==> src/rtl/message_scan_driver.sv <==
// message_scan_driver
// Time-multiplexes a fixed 16-character hex message across four common-anode
// 7-segment digits. The rotation position is captured once per frame so a
// frame never mixes two positions, and every digit slot opens with a blanking
// window (anodes and segments off) to suppress ghosting between digits.
//
// Scan phases (derived from the slot counter, no separate state register):
//   phase  | meaning
//   -------+---------------------------------------------------------------
//   blank  | cnt < BLANK_CYCLES: all anodes off, segments off
//   drive  | cnt >= BLANK_CYCLES: anode for digit d on, glyph(pos_q + d)
//   latch  | cnt == 0 && d == 0: position captured, frame_start pulsed
//            (always inside a blank window because BLANK_CYCLES >= 1)

module message_scan_driver #(
    parameter logic [15:0] DIGIT_CYCLES = 16'd50000,
    parameter logic [15:0] BLANK_CYCLES = 16'd1000
) (
    input  logic       clkdv,
    input  logic       reset,
    input  logic [3:0] counter,
    output logic [3:0] an,
    output logic [6:0] seg,
    output logic       dp,
    output logic       frame_start
);

    if (DIGIT_CYCLES < 16'd2) begin : g_bad_digit_cycles
        $error("DIGIT_CYCLES must be at least 2");
    end
    if ((BLANK_CYCLES < 16'd1) || (BLANK_CYCLES >= DIGIT_CYCLES)) begin : g_bad_blank_cycles
        $error("BLANK_CYCLES must satisfy 1 <= BLANK_CYCLES < DIGIT_CYCLES");
    end

    localparam logic [15:0] CNT_LAST = DIGIT_CYCLES - 16'd1;
    localparam logic [3:0]  AN_OFF   = 4'b1111;
    localparam logic [6:0]  SEG_OFF  = 7'b1111111;

    // Active-low gfedcba glyphs for the message "0123456789AbCdEF".
    function automatic logic [6:0] glyph(input logic [3:0] ch);
        logic [6:0] g;
        unique case (ch)
            4'h0: g = 7'b1000000;
            4'h1: g = 7'b1111001;
            4'h2: g = 7'b0100100;
            4'h3: g = 7'b0110000;
            4'h4: g = 7'b0011001;
            4'h5: g = 7'b0010010;
            4'h6: g = 7'b0000010;
            4'h7: g = 7'b1111000;
            4'h8: g = 7'b0000000;
            4'h9: g = 7'b0010000;
            4'hA: g = 7'b0001000;
            4'hB: g = 7'b0000011;
            4'hC: g = 7'b1000110;
            4'hD: g = 7'b0100001;
            4'hE: g = 7'b0000110;
            4'hF: g = 7'b0001110;
        endcase
        return g;
    endfunction

    logic [15:0] cnt;
    logic [1:0]  d;
    logic [3:0]  pos_q;

    logic        slot_end;
    logic        frame_edge;
    logic        in_blank;
    logic [3:0]  char_idx;
    logic [3:0]  an_next;
    logic [6:0]  seg_next;

    // Slot timing decode and the next anode/segment pattern from pre-edge state.
    always_comb begin
        slot_end   = (cnt == CNT_LAST);
        frame_edge = (cnt == 16'd0) && (d == 2'd0);
        in_blank   = (cnt < BLANK_CYCLES);
        char_idx   = pos_q + {2'b00, d};
        an_next    = AN_OFF;
        seg_next   = SEG_OFF;
        if (!in_blank) begin
            an_next  = ~(4'b1000 >> d);
            seg_next = glyph(char_idx);
        end
    end

    // Slot counter, digit index and once-per-frame position capture.
    always_ff @(posedge clkdv or negedge reset) begin
        if (!reset) begin
            cnt         <= 16'd0;
            d           <= 2'd0;
            pos_q       <= 4'd0;
            frame_start <= 1'b0;
        end else begin
            cnt         <= slot_end ? 16'd0 : cnt + 16'd1;
            if (slot_end) begin
                d <= d + 2'd1;
            end
            if (frame_edge) begin
                pos_q <= counter;
            end
            frame_start <= frame_edge;
        end
    end

    // Registered display drive; reset blanks the display immediately.
    always_ff @(posedge clkdv or negedge reset) begin
        if (!reset) begin
            an  <= AN_OFF;
            seg <= SEG_OFF;
        end else begin
            an  <= an_next;
            seg <= seg_next;
        end
    end

    // Decimal point is never used by this message.
    assign dp = 1'b1;

endmodule

==> config.mk <==
export PLATFORM = asap7
export DESIGN_NAME = message_scan_driver
export DESIGN_NICKNAME = d
export VERILOG_FILES = /design/src/rtl/message_scan_driver.sv
export SDC_FILE = /design/constraint.sdc
export NUM_CORES = 1
export LEC_CHECK = 0
export ABC_CLOCK_PERIOD_IN_PS = 360
export BUFFER_PORTS_ARGS = -buffer_cell BUFx2_ASAP7_75t_R
export CORE_MARGIN = 0.5
export CORE_UTILIZATION = 50
export CORNER = TC
export CTS_BUF_LIST = BUFx4_ASAP7_75t_R
export DETAILED_ROUTE_END_ITERATION = 6
export PLACE_DENSITY = 0.71
export SKIP_LAST_GASP = 1
export SYNTH_ARGS = -nofsm -noshare
export SYNTH_HDL_FRONTEND = slang
export SYNTH_SLANG_ARGS = --single-unit
==> constraint.sdc <==
# times in ps, capacitances in fF
create_clock -name clkdv -period 360 [get_ports clkdv]
set_input_delay 18 -clock clkdv [delete_from_list [all_inputs] [get_ports clkdv]]
set_output_delay 18 -clock clkdv [all_outputs]
set_load 0.5 [all_outputs]
# Word-level counts from Yosys, hierarchy flattened
# Memories as Yosys holds them, arrays and structs flattened.
# Index checks and enable logic that the tools add are counted.
[classes]
addsub = 3
bitwise = 1
shift = 1
mux = 3
n_eq_ne = 1
reduce_logical = 3
magnitude_cmp = 1
[op_table]
columns = ["op", "n"]
rows = [
  ["adder 16 x 1 -> 16 bit (second input constant)", 1],
  ["== test 16 bit (second input constant)", 1],
  ["logical NOT 16 bit", 1],
  ["< comparator 16 x 10 -> 1 bit (second input constant)", 1],
  ["2-to-1 mux 16 bit", 1],
  ["2-to-1 mux 7 bit", 1],
  ["adder 4 x 2 -> 4 bit", 1],
  ["2-to-1 mux 4 bit", 1],
  ["inverter 4 bit", 1],
  ["right shift 4 x 2 -> 4 bit (first input constant)", 1],
  ["adder 2 x 1 -> 2 bit (second input constant)", 1],
  ["logical NOT 2 bit", 1],
  ["logical AND 1 bit", 1],
]
[totals]
elab_cells = 20
register_bits = 34
romBits = 112
n_memories = 1
inputBits = 6
[mem_list]
columns = ["memory", "words", "word_bits", "rd", "rd_clocked_by_memory_dff", "wr", "line_no", "rtl"]
rows = [
  ["(name not given)", 16, 7, 1, 0, 0, "42", "unique case (ch)"],
]

# Depth between registers and ports, before layout
# Gate-level depths: netlist of run 1.
[logic_depth]
depth_word = 3
ltp_mapped = 8

# Worst setup path before layout of run 1
# OpenSTA, ideal clock, no wires.
[synth_path]
path_kind = "flip-flop to flip-flop"
startpoint = "reg d[0]"
endpoint = "reg seg[1]"
period_less_slack_ps = 323.9
path_stages_with_launch = 9
required_ps = 338.8
path_slack_ps = 36.1
n_path_buf = 1
t_arrival_ps = 302.6
setup_time_ps = 21.2
cell_sequence = "DFFASRHQNx1 > BUFx2 > OR2x2 > FAx1 > INVx1 > OR3x1 > NAND2x1 > OA21x2 > AO221x1"
[synth_via]
elab_chain_cells = 3
[synth_lines]
columns = ["item", "line_no", "rtl"]
rows = [
  ["start, declared", "64", "logic [1:0] d;"],
  ["start signal, assigned", "98", "d <= d + 2'd1;"],
  ["adder 4 x 2 -> 4 bit", "79", "char_idx = pos_q + {2'b00, d};"],
  ["memory read (16 x 7 bit)", "-", ""],
  ["2-to-1 mux 7 bit", "82", "if (!in_blank) begin"],
  ["named net seg_next[1]", "72", "logic [6:0] seg_next;"],
  ["end signal, assigned", "114", "seg <= seg_next;"],
  ["end, declared", "23", "output logic [6:0] seg,"],
]
# The timed path passes the listed nets, and every way through them passes these cells.
# A chain may end at the register's enable or synchronous reset.

# Worst setup path after layout of run 1
[layout_path]
startpoint = "reg cnt[2]"
endpoint = "reg cnt[14]"
[layout_via]
elab_chain_cells = 2
elab_cells_between_ends = 3
classes_between = "add/sub: 1; eq/ne: 1; mux: 1"
[layout_lines]
columns = ["item", "line_no", "rtl"]
rows = [
  ["start, declared", "63", "logic [15:0] cnt;"],
  ["start signal, assigned", "96", "cnt <= slot_end ? 16'd0 : cnt + 16'd1;"],
  ["adder 16 x 1 -> 16 bit / == test 16 bit (equally long branches)", "96, 76", ""],
  ["2-to-1 mux 16 bit (*)", "96", ""],
]
# Every way passes the cells marked *; elsewhere a longest branch is shown, timed or not.

==> metrics.yaml, run 1 <==
routing:
  remaining_drc_errors: 0
  dr_total_vias: 1610
  viasPerCell: 5.75
  detail_route.wirelength_um: 361
  avgRoutedWirePerCell_um: 1.29
  drt.antenna.violating_nets: 0
  drt-initial-drc-count: 63
  detail_route.first_pass.iterations: 4
floorplan:
  chipWidth_um: 8.10
  die_area_um2: 65.6
  floorplan.io_pins: 19
  core_rows: 26
  start_util: 0.512
  core_area_um2: 49.3
  die_h_um: 8.10
global_route:
  largest_net_degree_at_the_start_of_global_routing: 35
  via_count_of_the_first_global_routing_pass: 1523
  globalRoute.totalOverflow: 0
  global_route_wire_length_before_repair_um: 640
  grt.total_usage: 0.0745
sta:
  headroom_to_the_max_slew_limit: 0.501
  hold_violations: 0
  final_min_period_over_clock_period: 0.909
  post_route_clock_skew_ps: 4.43
  finalSetupTns_ps: 0
  final_slew_violations: 0
  setup_violations: 0
  worstMarginPinSlew_ps: 160
  rsz_0062_raised_after_global_routing: "no"
  clock.fmax_mhz: 3060
  finalCriticalPeriod_ps: 327
placed_design:
  gpl.final_weighted_congestion: 0.503
  dpl.cell_count: 265
  buffer_ports.inserted: 17
  hpwl_um: 278
power_and_ir_drop:
  part_of_the_power_in_the_clock_network: 0.405
  p_sw_frac: 0.302
  intPower_uw: 113
  netSwitchingPower_uw: 48.9
  static_leakage_power_nw: 23.0
  comb_power_share: 0.104
  vdd_ir_drop_max_v: 0.00167
  pwr_density_cell_nw_per_um2: 5220
  sequential_fraction_of_design_power: 0.491
synth:
  synth.avg_cell_area_um2: 0.160
  ys_seq_area_frac: 0.511
  synthesis.instances: 158
  yosys.cell_types.count: 26
  yosysWarningCount: 1
  syn-cell-area_um2: 25.2
  synth-seq-cells: 34
worst_hold_path:
  hold_path_startpoint: "counter[2]"
  holdCritPathClass: "input port to register"
  hold-path-cell-count: 4
  hold_path_end: "pos_q[2]$_DFFE_PN0P_"
finish:
  diodes: 0
  filler_cell_count: 268
  final_nets: 234
  area_growth_pct: 23.2
  stdcell_count: 280
  post_route_cells_drive_above_1_share: 0.342
run_status:
  outcome: "finished, final reports clean"
critical_path:
  r2r-end: "cnt[14]$_DFF_PN0_"
  cp-startpoint: "cnt[2]$_DFF_PN0_"
  worstReg2RegStart: "cnt[2]$_DFF_PN0_"
  worstSetupEndpointType: "register"
  path_class: "register to register"
  worst-endpoint-required_ps: 399
  worstPathArrival_ps: 367
  critPathMostFrequentCell: "OR4x2_ASAP7_75t_R"
  critical_path_peak_fanout: 5
  timing.critical_path.cells: "OR4x2, OR4x2, OR5x1, XOR2x2, AND2x2"
  cp-start-kind: "register"
  rr_worst_depth: 5
  worst_path_max_delay_cell: "DFFASRHQNx1_ASAP7_75t_R"
  critical_path.max_stage_delay_ps: 75
  reg2reg_slack_ps: 33
cts:
  clk_pin_slew_ps: 21
  ctsResizeCount: 0
  cts_tree: "built"
  cts_root_buffer: "BUFx4_ASAP7_75t_R"
  post-cts-setup-buffer-count: 0
  clock_sink_count: 34
  hold_fix_buffers_cts: 6
  clock_tree.buffer_depth: 2
  cts_htree_levels: 2
  clock_latency_ps: 55
  tritoncts.num_buffers: 5
job:
  max-cap-violations: 0
## worst max-delay path, delay by kind of cell, from the launching register on
kind,cells,cell delay [ps]
AND/OR/NAND/NOR,4,197
flip-flops,1,75
XOR/XNOR,1,39
## sequential cells by signal (all words and copies together), names as in the netlist
name	flops
cnt	16
seg	7
an	4
pos_q	4
d	2
frame_start	1
## kinds of logic after synthesis
kind of cell,synth area share
fa+ha+maj,0.00810
buf+inv,0.0399
compound gates,0.124
other cells,0.00174
simple gates,0.206
xor+xnor,0.108
flops,0.511
## layout by cell type (no fill, tap or decap)
master and count:
OR5x1_ASAP7_75t_R 2, BUFx2_ASAP7_75t_R 24, XOR2x2_ASAP7_75t_R 12, OA21x2_ASAP7_75t_R 4
NAND3x1_ASAP7_75t_R 1, AO21x1_ASAP7_75t_R 8, OR2x2_ASAP7_75t_R 2, OR4x2_ASAP7_75t_R 3
DFFASRHQNx1_ASAP7_75t_R 34, OAI21x1_ASAP7_75t_R 7, AND3x1_ASAP7_75t_R 11, BUFx4_ASAP7_75t_R 5
AO221x1_ASAP7_75t_R 6, BUFx3_ASAP7_75t_R 7, INVx2_ASAP7_75t_R 2, AND2x2_ASAP7_75t_R 10
AOI21x1_ASAP7_75t_R 1, OR3x1_ASAP7_75t_R 10, OR4x1_ASAP7_75t_R 1, XNOR2x2_ASAP7_75t_R 5
NOR2x1_ASAP7_75t_R 7, INVx1_ASAP7_75t_R 18, NAND2x1_ASAP7_75t_R 5, INVx4_ASAP7_75t_R 1
AO21x2_ASAP7_75t_R 1, FAx1_ASAP7_75t_R 1, AND4x1_ASAP7_75t_R 3, TIEHIx1_ASAP7_75t_R 35
OA211x2_ASAP7_75t_R 1, AND4x2_ASAP7_75t_R 1
## how the worst max path moves through the flow
stage                              to  slack (ps)  cells past startpoint
detailed placement  cnt[14]$_DFF_PN0_          38                      5
CTS                 cnt[14]$_DFF_PN0_          33                      5
global placement    cnt[14]$_DFF_PN0_          42                      5
global route        cnt[14]$_DFF_PN0_          24                      5
floorplan            seg[1]$_DFF_PN1_          36                      8
finish              cnt[14]$_DFF_PN0_          33                      5
## stage by stage
stage / instance area (um2) / power (mW) / hold WS, ps / utilization / setup WS, ps
floorplan: 26.7 / 0.0930 / -8.67 / - / 36.1
global placement: 29.8 / 0.0971 / 43.1 / 0.606 / 41.7
detailed placement: 29.8 / 0.0974 / 43.5 / 0.606 / 37.8
CTS: 31.0 / 0.163 / 0.110 / 0.629 / 33.4
global route: 31.1 / 0.168 / 0.470 / 0.630 / 24.5
finish: 31.1 / 0.162 / 0.747 / 0.630 / 32.9
## power groups by stage
stage	combinational, mW	clock (mW)	sequential [mW]
after global placement	0.0151	0	0.0820
after global routing	0.0179	0.0704	0.0796
after floorplan	0.0110	0	0.0821
after CTS	0.0165	0.0671	0.0796
final	0.0168	0.0658	0.0796
after detailed placement	0.0154	0	0.0820
## cell usage after synthesis (all sizes together)
cell | count | area [um2]
DFFASRHQN | 34 | 12.9
INV | 18 | 0.787
XOR2 | 12 | 1.92
AND3 | 11 | 0.962
AND2 | 10 | 0.875
OR3 | 10 | 0.875
AO21 | 9 | 0.802
NOR2 | 7 | 0.612
OAI21 | 7 | 0.816
AO221 | 6 | 0.875
NAND2 | 5 | 0.437
XNOR2 | 5 | 0.802
AND4 | 4 | 0.423
OA21 | 4 | 0.408
OR4 | 4 | 0.452
BUF | 3 | 0.219
OR2 | 2 | 0.175
OR5 | 2 | 0.233
AOI21 | 1 | 0.117
FA | 1 | 0.204
NAND3 | 1 | 0.160
OA211 | 1 | 0.117
TIEHI | 1 | 0.0437
## metal layers
metal	up-vias	routed length [um]	global-route usage
M7	-	0	0
M6	0	0	0
M5	0	6	0.0177
M4	12	25	0.0288
M3	78	186	0.151
M2	883	142	0.167
M1	637	-	-
## layout make-up
| class | instances | area, um2 | area share |
|---|---|---|---|
| Inverter | 18 | 0.787 | 0.0253 |
| Timing Repair Buffer | 31 | 2.36 | 0.0760 |
| Tie cell | 35 | 1.53 | 0.0493 |
| Multi-Input combinational cell | 102 | 11.3 | 0.363 |
| Tap cell | 52 | 1.52 | 0.0488 |
| Clock buffer | 5 | 0.510 | 0.0164 |
| Clock inverter | 3 | 0.204 | 0.00657 |
| Sequential cell | 34 | 12.9 | 0.415 |
Power figures use the tool's default switching activity.
==> run 2: changes to the inputs <==
ABC_CLOCK_PERIOD_IN_PS = 350   (was 360)
clock period = 350 ps   (was 360 ps; I/O delays follow)
==> run 2 against run 1 <==
Sequential power is 3.0% higher; routed wire length is 4.7% higher; design area grew 0.56%; sequential share of layout area fell by 0.23 points; worst hold slack improved by 1.6 ps; register-to-register slack worse by 13 ps; clock power up 4.4%; non-clock buffer count rose by 2; first-iteration DRC count fell by 40%; clock skew decreased by 1.5 ps; via count grew 1.2%; cell count up 0.71%; critical path type unchanged.
==> metrics.yaml, run 2 (synthesis results as in run 1) <==
run_status:
  outcome: "finished, final reports clean"
finish:
  post_route_cells_drive_above_1_share: 0.348  # +0.00572
  diodes: 0  # unchanged
  reg_top3: "cnt: 16 flops, seg: 7 flops"
  area_growth_pct: 23.9
  register_ranked_first_by_flip_flop_count: "cnt"
  mostFrequentLayoutCell: "TIEHIx1_ASAP7_75t_R"
  largest_reg_flops: 16  # unchanged
  filler_cell_count: 281  # +4.9%
  layout.cells.most_common_list: "TIEHIx1_ASAP7_75t_R, DFFASRHQNx1_ASAP7_75t_R, BUFx2_ASAP7_75t_R, INVx1_ASAP7_75t_R, XOR2x2_ASAP7_75t_R"
  final_nets: 236  # +0.85%
critical_path:
  worstSetupEndpointType: "register"
  path_class: "register to register"
  worstReg2RegStart: "cnt[2]$_DFF_PN0_"
  rr_worst_depth: 5  # unchanged
  r2r-end: "cnt[14]$_DFF_PN0_"
  timing.critical_path.to: "cnt[14]$_DFF_PN0_"
  worst-endpoint-required_ps: 387  # -12 ps
  worstPathArrival_ps: 367  # about the same
  cp-start-kind: "register"
  cp-startpoint: "cnt[2]$_DFF_PN0_"
  critical_path_peak_fanout: 5  # unchanged
  reg2reg_slack_ps: 20  # -13 ps
cts:
  clock_tree.buffer_depth: 2  # unchanged
  tritoncts.num_buffers: 5  # unchanged
  cts_root_buffer: "BUFx4_ASAP7_75t_R"
  cts_tree: "built"
  clk_pin_slew_ps: 20  # about the same
  clock_sink_count: 34  # unchanged
  clock_latency_ps: 54  # about the same
  ctsResizeCount: 0  # unchanged
  cts_htree_levels: 2  # unchanged
sta:
  final_min_period_over_clock_period: 0.942  # +0.0335
  clock.fmax_mhz: 3030  # -0.80%
  finalSetupTns_ps: 0  # unchanged
  post_route_clock_skew_ps: 2.97  # -1.45 ps
  worstMarginPinSlew_ps: 159  # -0.410 ps
  hold_violations: 0  # unchanged
  headroom_to_the_max_slew_limit: 0.503  # +0.00128
  rsz_0062_raised_after_global_routing: "no"
  setup_violations: 0  # unchanged
  final_slew_violations: 0  # unchanged
  timing.final.ws_setup_ps: 20.2  # -12.6 ps
  finalCriticalPeriod_ps: 330  # +2.64 ps
floorplan:
  chipWidth_um: 8.10  # unchanged
  die_area_um2: 65.6  # unchanged
  die_h_um: 8.10  # unchanged
  floorplan.io_pins: 19  # unchanged
  core_rows: 26  # unchanged
  core_area_um2: 49.3  # unchanged
  start_util: 0.512  # unchanged
routing:
  remaining_drc_errors: 0  # unchanged
  drt-initial-drc-count: 38  # -40%
  avgRoutedWirePerCell_um: 1.34  # +4.0%
  dr_total_vias: 1629  # +1.2%
  detail_route.first_pass.iterations: 4  # unchanged
  drt.antenna.violating_nets: 0  # unchanged
  detail_route.wirelength_um: 378  # +4.7%
  viasPerCell: 5.78  # +0.46%
placed_design:
  gpl.final_weighted_congestion: 0.520  # +3.2%
  hpwl_um: 284  # +2.0%
  buffer_ports.inserted: 17  # unchanged
  pre_cts_ws_ps: 27.1  # -10.8 ps
global_route:
  globalRoute.totalOverflow: 0  # unchanged
  global_route.usage.m2: 0.163  # -0.00392
  grt.total_usage: 0.0743  # -0.000200
  gr-usage-m3: 0.149  # -0.00193
  largest_net_degree_at_the_start_of_global_routing: 35  # unchanged
  via_count_of_the_first_global_routing_pass: 1440  # -5.4%
  gr-usage-m4: 0.0307  # +0.00188
  grt-busiest-layer: "M2"
  global_route_wire_length_before_repair_um: 621  # -3.0%
power_and_ir_drop:
  vdd_ir_drop_max_v: 0.00132  # -21%
  static_leakage_power_nw: 23.3  # +1.3%
  pwr_density_cell_nw_per_um2: 5380  # +3.1%
  total_power_draw_uw: 168  # +3.7%
job:
  max-cap-violations: 0  # unchanged
worst_hold_path:
  hold_path_startpoint: "counter[3]"
  holdCritPathClass: "input port to register"
==> run 2: changes by cell type in the layout (fill, tap and decap cells not counted), sizes merged <==
| cell | change |
|---|---|
| INV | -1 |
| BUF | +3 |
==> run 2: cell type report <==
type | instances | area [um2] | area share
Clock buffer | 6 | 0.612 | 0.0196
Clock inverter | 2 | 0.117 | 0.00373
Inverter | 18 | 0.787 | 0.0252
Multi-Input combinational cell | 102 | 11.3 | 0.361
Sequential cell | 34 | 12.9 | 0.413
Tap cell | 52 | 1.52 | 0.0485
Tie cell | 35 | 1.53 | 0.0490
Timing Repair Buffer | 33 | 2.52 | 0.0807
==> run 2: critical path: stages, from the launching register on <==
cell and delay, ps:
DFFASRHQNx1_ASAP7_75t_R 75, OR4x2_ASAP7_75t_R 60, OR4x2_ASAP7_75t_R 58, OR5x1_ASAP7_75t_R 60, XOR2x2_ASAP7_75t_R 39, AND2x2_ASAP7_75t_R 19
==> run 2: layer usage <==
metal  part of all wire  routed length (um)
M7                    0                   0
M3                 0.52                 197
M5                0.016                   6
M2                 0.38                 143
M4                0.082                  31
M6                    0                   0
==> run 2: worst min-delay path by stage <==
stage | cells after the start | to
final | 3 | pos_q[3]$_DFFE_PN0P_
after detailed placement | 2 | pos_q[1]$_DFFE_PN0P_
after global routing | 3 | pos_q[3]$_DFFE_PN0P_
after global placement | 2 | pos_q[1]$_DFFE_PN0P_
after floorplan | 0 | an[0]$_DFF_PN1_
after CTS | 3 | pos_q[0]$_DFFE_PN0P_
==> run 2: repair_timing <==
action | in CTS | in global routing
hold endpoints to repair | 27 | 1
hold buffers | 7 | 1
setup buffers | 0 | 0
==> run 2: metrics by stage <==
stage,area [um2],utilization,std cells,hold WS (ps)
5_1_grt,31.2,0.634,282,0.262
6_report,31.2,0.634,282,2.32
3_3_place_gp,29.9,0.607,266,42.6
3_5_place_dp,29.9,0.607,266,42.6
4_1_cts,31.2,0.633,281,0.402
2_1_floorplan,26.7,-,192,-9.17
==> run 2: report_power, final <==
part	switching, mW	internal [mW]	leakage (nW)	total [mW]
logic	0.0103	0.00715	16.6	0.0174
clock network	0.0365	0.0322	0.819	0.0687
registers	0.00104	0.0809	5.89	0.0820
total	0.0478	0.120	23.3	0.168
==> run 3: changes to the inputs <==
CORE_ASPECT_RATIO = 1.25   (was unset)
==> run 3 against run 2 <==
Clock skew up 0.79 ps; die area up 0.13%; routed wire length up 3.4%; setup slack better by 2.7 ps; global-route usage up 0.73 points; first-iteration DRC count down 18%; total power about the same; sequential share of layout area down 0.31 points; non-clock buffer count up 1; via count up 1.4%; critical path depth unchanged; worst hold slack better by 2.1 ps; largest power group unchanged.
==> metrics.yaml, run 3 (synthesis results as in run 1) <==
critical_path:
  cp-start-kind: "register"
  rr_worst_depth: 5  # unchanged
  worstPathArrival_ps: 366  # about the same
  worst-endpoint-required_ps: 389  # +2 ps
  path_class: "register to register"
  r2r-end: "cnt[14]$_DFF_PN0_"
  worstReg2RegStart: "cnt[2]$_DFF_PN0_"
  worstSetupEndpointType: "register"
  critical_path_peak_fanout: 5  # unchanged
  reg2reg_slack_ps: 23  # +3 ps
power_and_ir_drop:
  pwr_density_cell_nw_per_um2: 5340  # -0.78%
  total_power_draw_uw: 168  # about the same
  vdd_ir_drop_max_v: 0.00130  # -1.2%
  static_leakage_power_nw: 23.4  # +0.22%
cts:
  clock_sink_count: 34  # unchanged
  clk_pin_slew_ps: 22  # +2 ps
  cts_tree: "built"
  clock_latency_ps: 55  # about the same
  cts_htree_levels: 2  # unchanged
  clock_tree.buffer_depth: 2  # unchanged
  tritoncts.num_buffers: 5  # unchanged
  post-cts-setup-buffer-count: 0  # unchanged
  cts_root_buffer: "BUFx4_ASAP7_75t_R"
sta:
  finalCriticalPeriod_ps: 327  # -2.74 ps
  worstMarginPinSlew_ps: 162  # +3.11 ps
  rsz_0062_raised_after_global_routing: "no"
  final_slew_violations: 0  # unchanged
  setup_violations: 0  # unchanged
  post_route_clock_skew_ps: 3.76  # +0.790 ps
  clock.fmax_mhz: 3060  # +0.84%
  holdWs_ps: 4.40  # +2.08 ps
  headroom_to_the_max_slew_limit: 0.493  # -0.00971
  finalSetupTns_ps: 0  # unchanged
  hold_violations: 0  # unchanged
  final_min_period_over_clock_period: 0.934  # -0.00782
finish:
  area_growth_pct: 24.9
  filler_cell_count: 243  # -14%
  register_ranked_first_by_flip_flop_count: "cnt"
  diodes: 0  # unchanged
  post_route_cells_drive_above_1_share: 0.351  # +0.00282
  mostFrequentLayoutCell: "TIEHIx1_ASAP7_75t_R"
  largest_reg_flops: 16  # unchanged
  final_nets: 237  # +0.42%
  stdcell_count: 289  # +2.5%
  layout.cells.most_common_list: "TIEHIx1_ASAP7_75t_R, DFFASRHQNx1_ASAP7_75t_R, BUFx2_ASAP7_75t_R, INVx1_ASAP7_75t_R, XOR2x2_ASAP7_75t_R"
  reg_top3: "cnt: 16 flops, seg: 7 flops"
job:
  max-cap-violations: 0  # unchanged
global_route:
  grt.total_usage: 0.0816  # +0.00731
  globalRoute.totalOverflow: 0  # unchanged
  largest_net_degree_at_the_start_of_global_routing: 35  # unchanged
  global_route_wire_length_before_repair_um: 637  # +2.6%
  via_count_of_the_first_global_routing_pass: 1550  # +7.6%
worst_hold_path:
  holdCritPathClass: "input port to asynchronous set/reset pin"
routing:
  detail_route.wirelength_um: 391  # +3.4%
  avgRoutedWirePerCell_um: 1.35  # +0.93%
  detail_route.first_pass.iterations: 2  # -2
  drt-initial-drc-count: 31  # -18%
  drt.antenna.violating_nets: 0  # unchanged
  dr_total_vias: 1651  # +1.4%
  viasPerCell: 5.71  # -1.1%
  remaining_drc_errors: 0  # unchanged
floorplan:
  start_util: 0.514  # +0.00243
  die_area_um2: 65.7  # +0.13%
  floorplan.io_pins: 19  # unchanged
  chipWidth_um: 7.35  # -9.3%
  core_rows: 29  # +12%
  die_h_um: 8.94  # +10%
  core_area_um2: 49.0  # -0.47%
placed_design:
  gpl.final_weighted_congestion: 0.490  # -5.7%
  buffer_ports.inserted: 17  # unchanged
  hpwl_um: 299  # +5.3%
  dpl.cell_count: 272  # +2.3%
run_status:
  outcome: "finished, final reports clean"
## run 3: changes by cell type in the layout (fill, tap and decap cells not counted), sizes merged
cell  before  now
INV       20   21
## run 3: how the worst max path moves through the flow
stage                                start                 to  slack (ps)  cells after the start
final                     cnt[2]$_DFF_PN0_  cnt[14]$_DFF_PN0_          23                      5
after global routing      cnt[2]$_DFF_PN0_  cnt[14]$_DFF_PN0_          17                      5
after floorplan           d[0]$_DFFE_PN0P_   seg[1]$_DFF_PN1_          26                      8
after detailed placement  cnt[2]$_DFF_PN0_  cnt[14]$_DFF_PN0_          26                      5
after CTS                 cnt[2]$_DFF_PN0_  cnt[14]$_DFF_PN0_          22                      5
after global placement    cnt[2]$_DFF_PN0_  cnt[14]$_DFF_PN0_          31                      5
## run 3: where the power goes
group | internal [mW] | total, mW | switching [mW]
Combinational | 0.00729 | 0.0178 | 0.0105
Clock | 0.0286 | 0.0684 | 0.0398
Sequential | 0.0808 | 0.0819 | 0.00107
Total | 0.117 | 0.168 | 0.0513
## run 3: stage by stage
| step | setup slack, ps | cell area (um2) | util |
|---|---|---|---|
| after global placement | 31.5 | 30.1 | 0.614 |
| final | 23.0 | 31.5 | 0.642 |
| after detailed placement | 26.0 | 30.1 | 0.614 |
| after CTS | 22.4 | 31.4 | 0.640 |
| after floorplan | 26.1 | 26.7 | - |
| after global routing | 16.6 | 31.5 | 0.642 |
## run 3: area by class of cell
type	instances	area (um2)	share of cell area
Clock buffer	5	0.510	0.0162
Clock inverter	3	0.204	0.00648
Inverter	18	0.787	0.0250
Multi-Input combinational cell	102	11.3	0.358
Sequential cell	34	12.9	0.409
Tap cell	58	1.69	0.0537
Tie cell	35	1.53	0.0486
Timing Repair Buffer	34	2.60	0.0824
## run 3: worst max-delay path: stages, from the launching register on
cell	delay [ps]
DFFASRHQNx1_ASAP7_75t_R	74
OR4x2_ASAP7_75t_R	59
OR4x2_ASAP7_75t_R	58
OR5x1_ASAP7_75t_R	61
XOR2x2_ASAP7_75t_R	39
AND2x2_ASAP7_75t_R	19
## run 3: repair_timing
action / in CTS / in global routing
hold endpoints to repair: 27 / 1
resized for setup: 0 / 0
hold buffers: 8 / 1
setup endpoints to repair: 0 / 0
## run 3: per-layer routing
metal / routed length [um] / GRT usage / share of wire
M4: 23 / 0.0247 / 0.059
M2: 118 / 0.138 / 0.30
M6: 0 / 0 / 0
M7: 0 / 0 / 0
M5: 12 / 0.0333 / 0.031
M3: 236 / 0.196 / 0.60
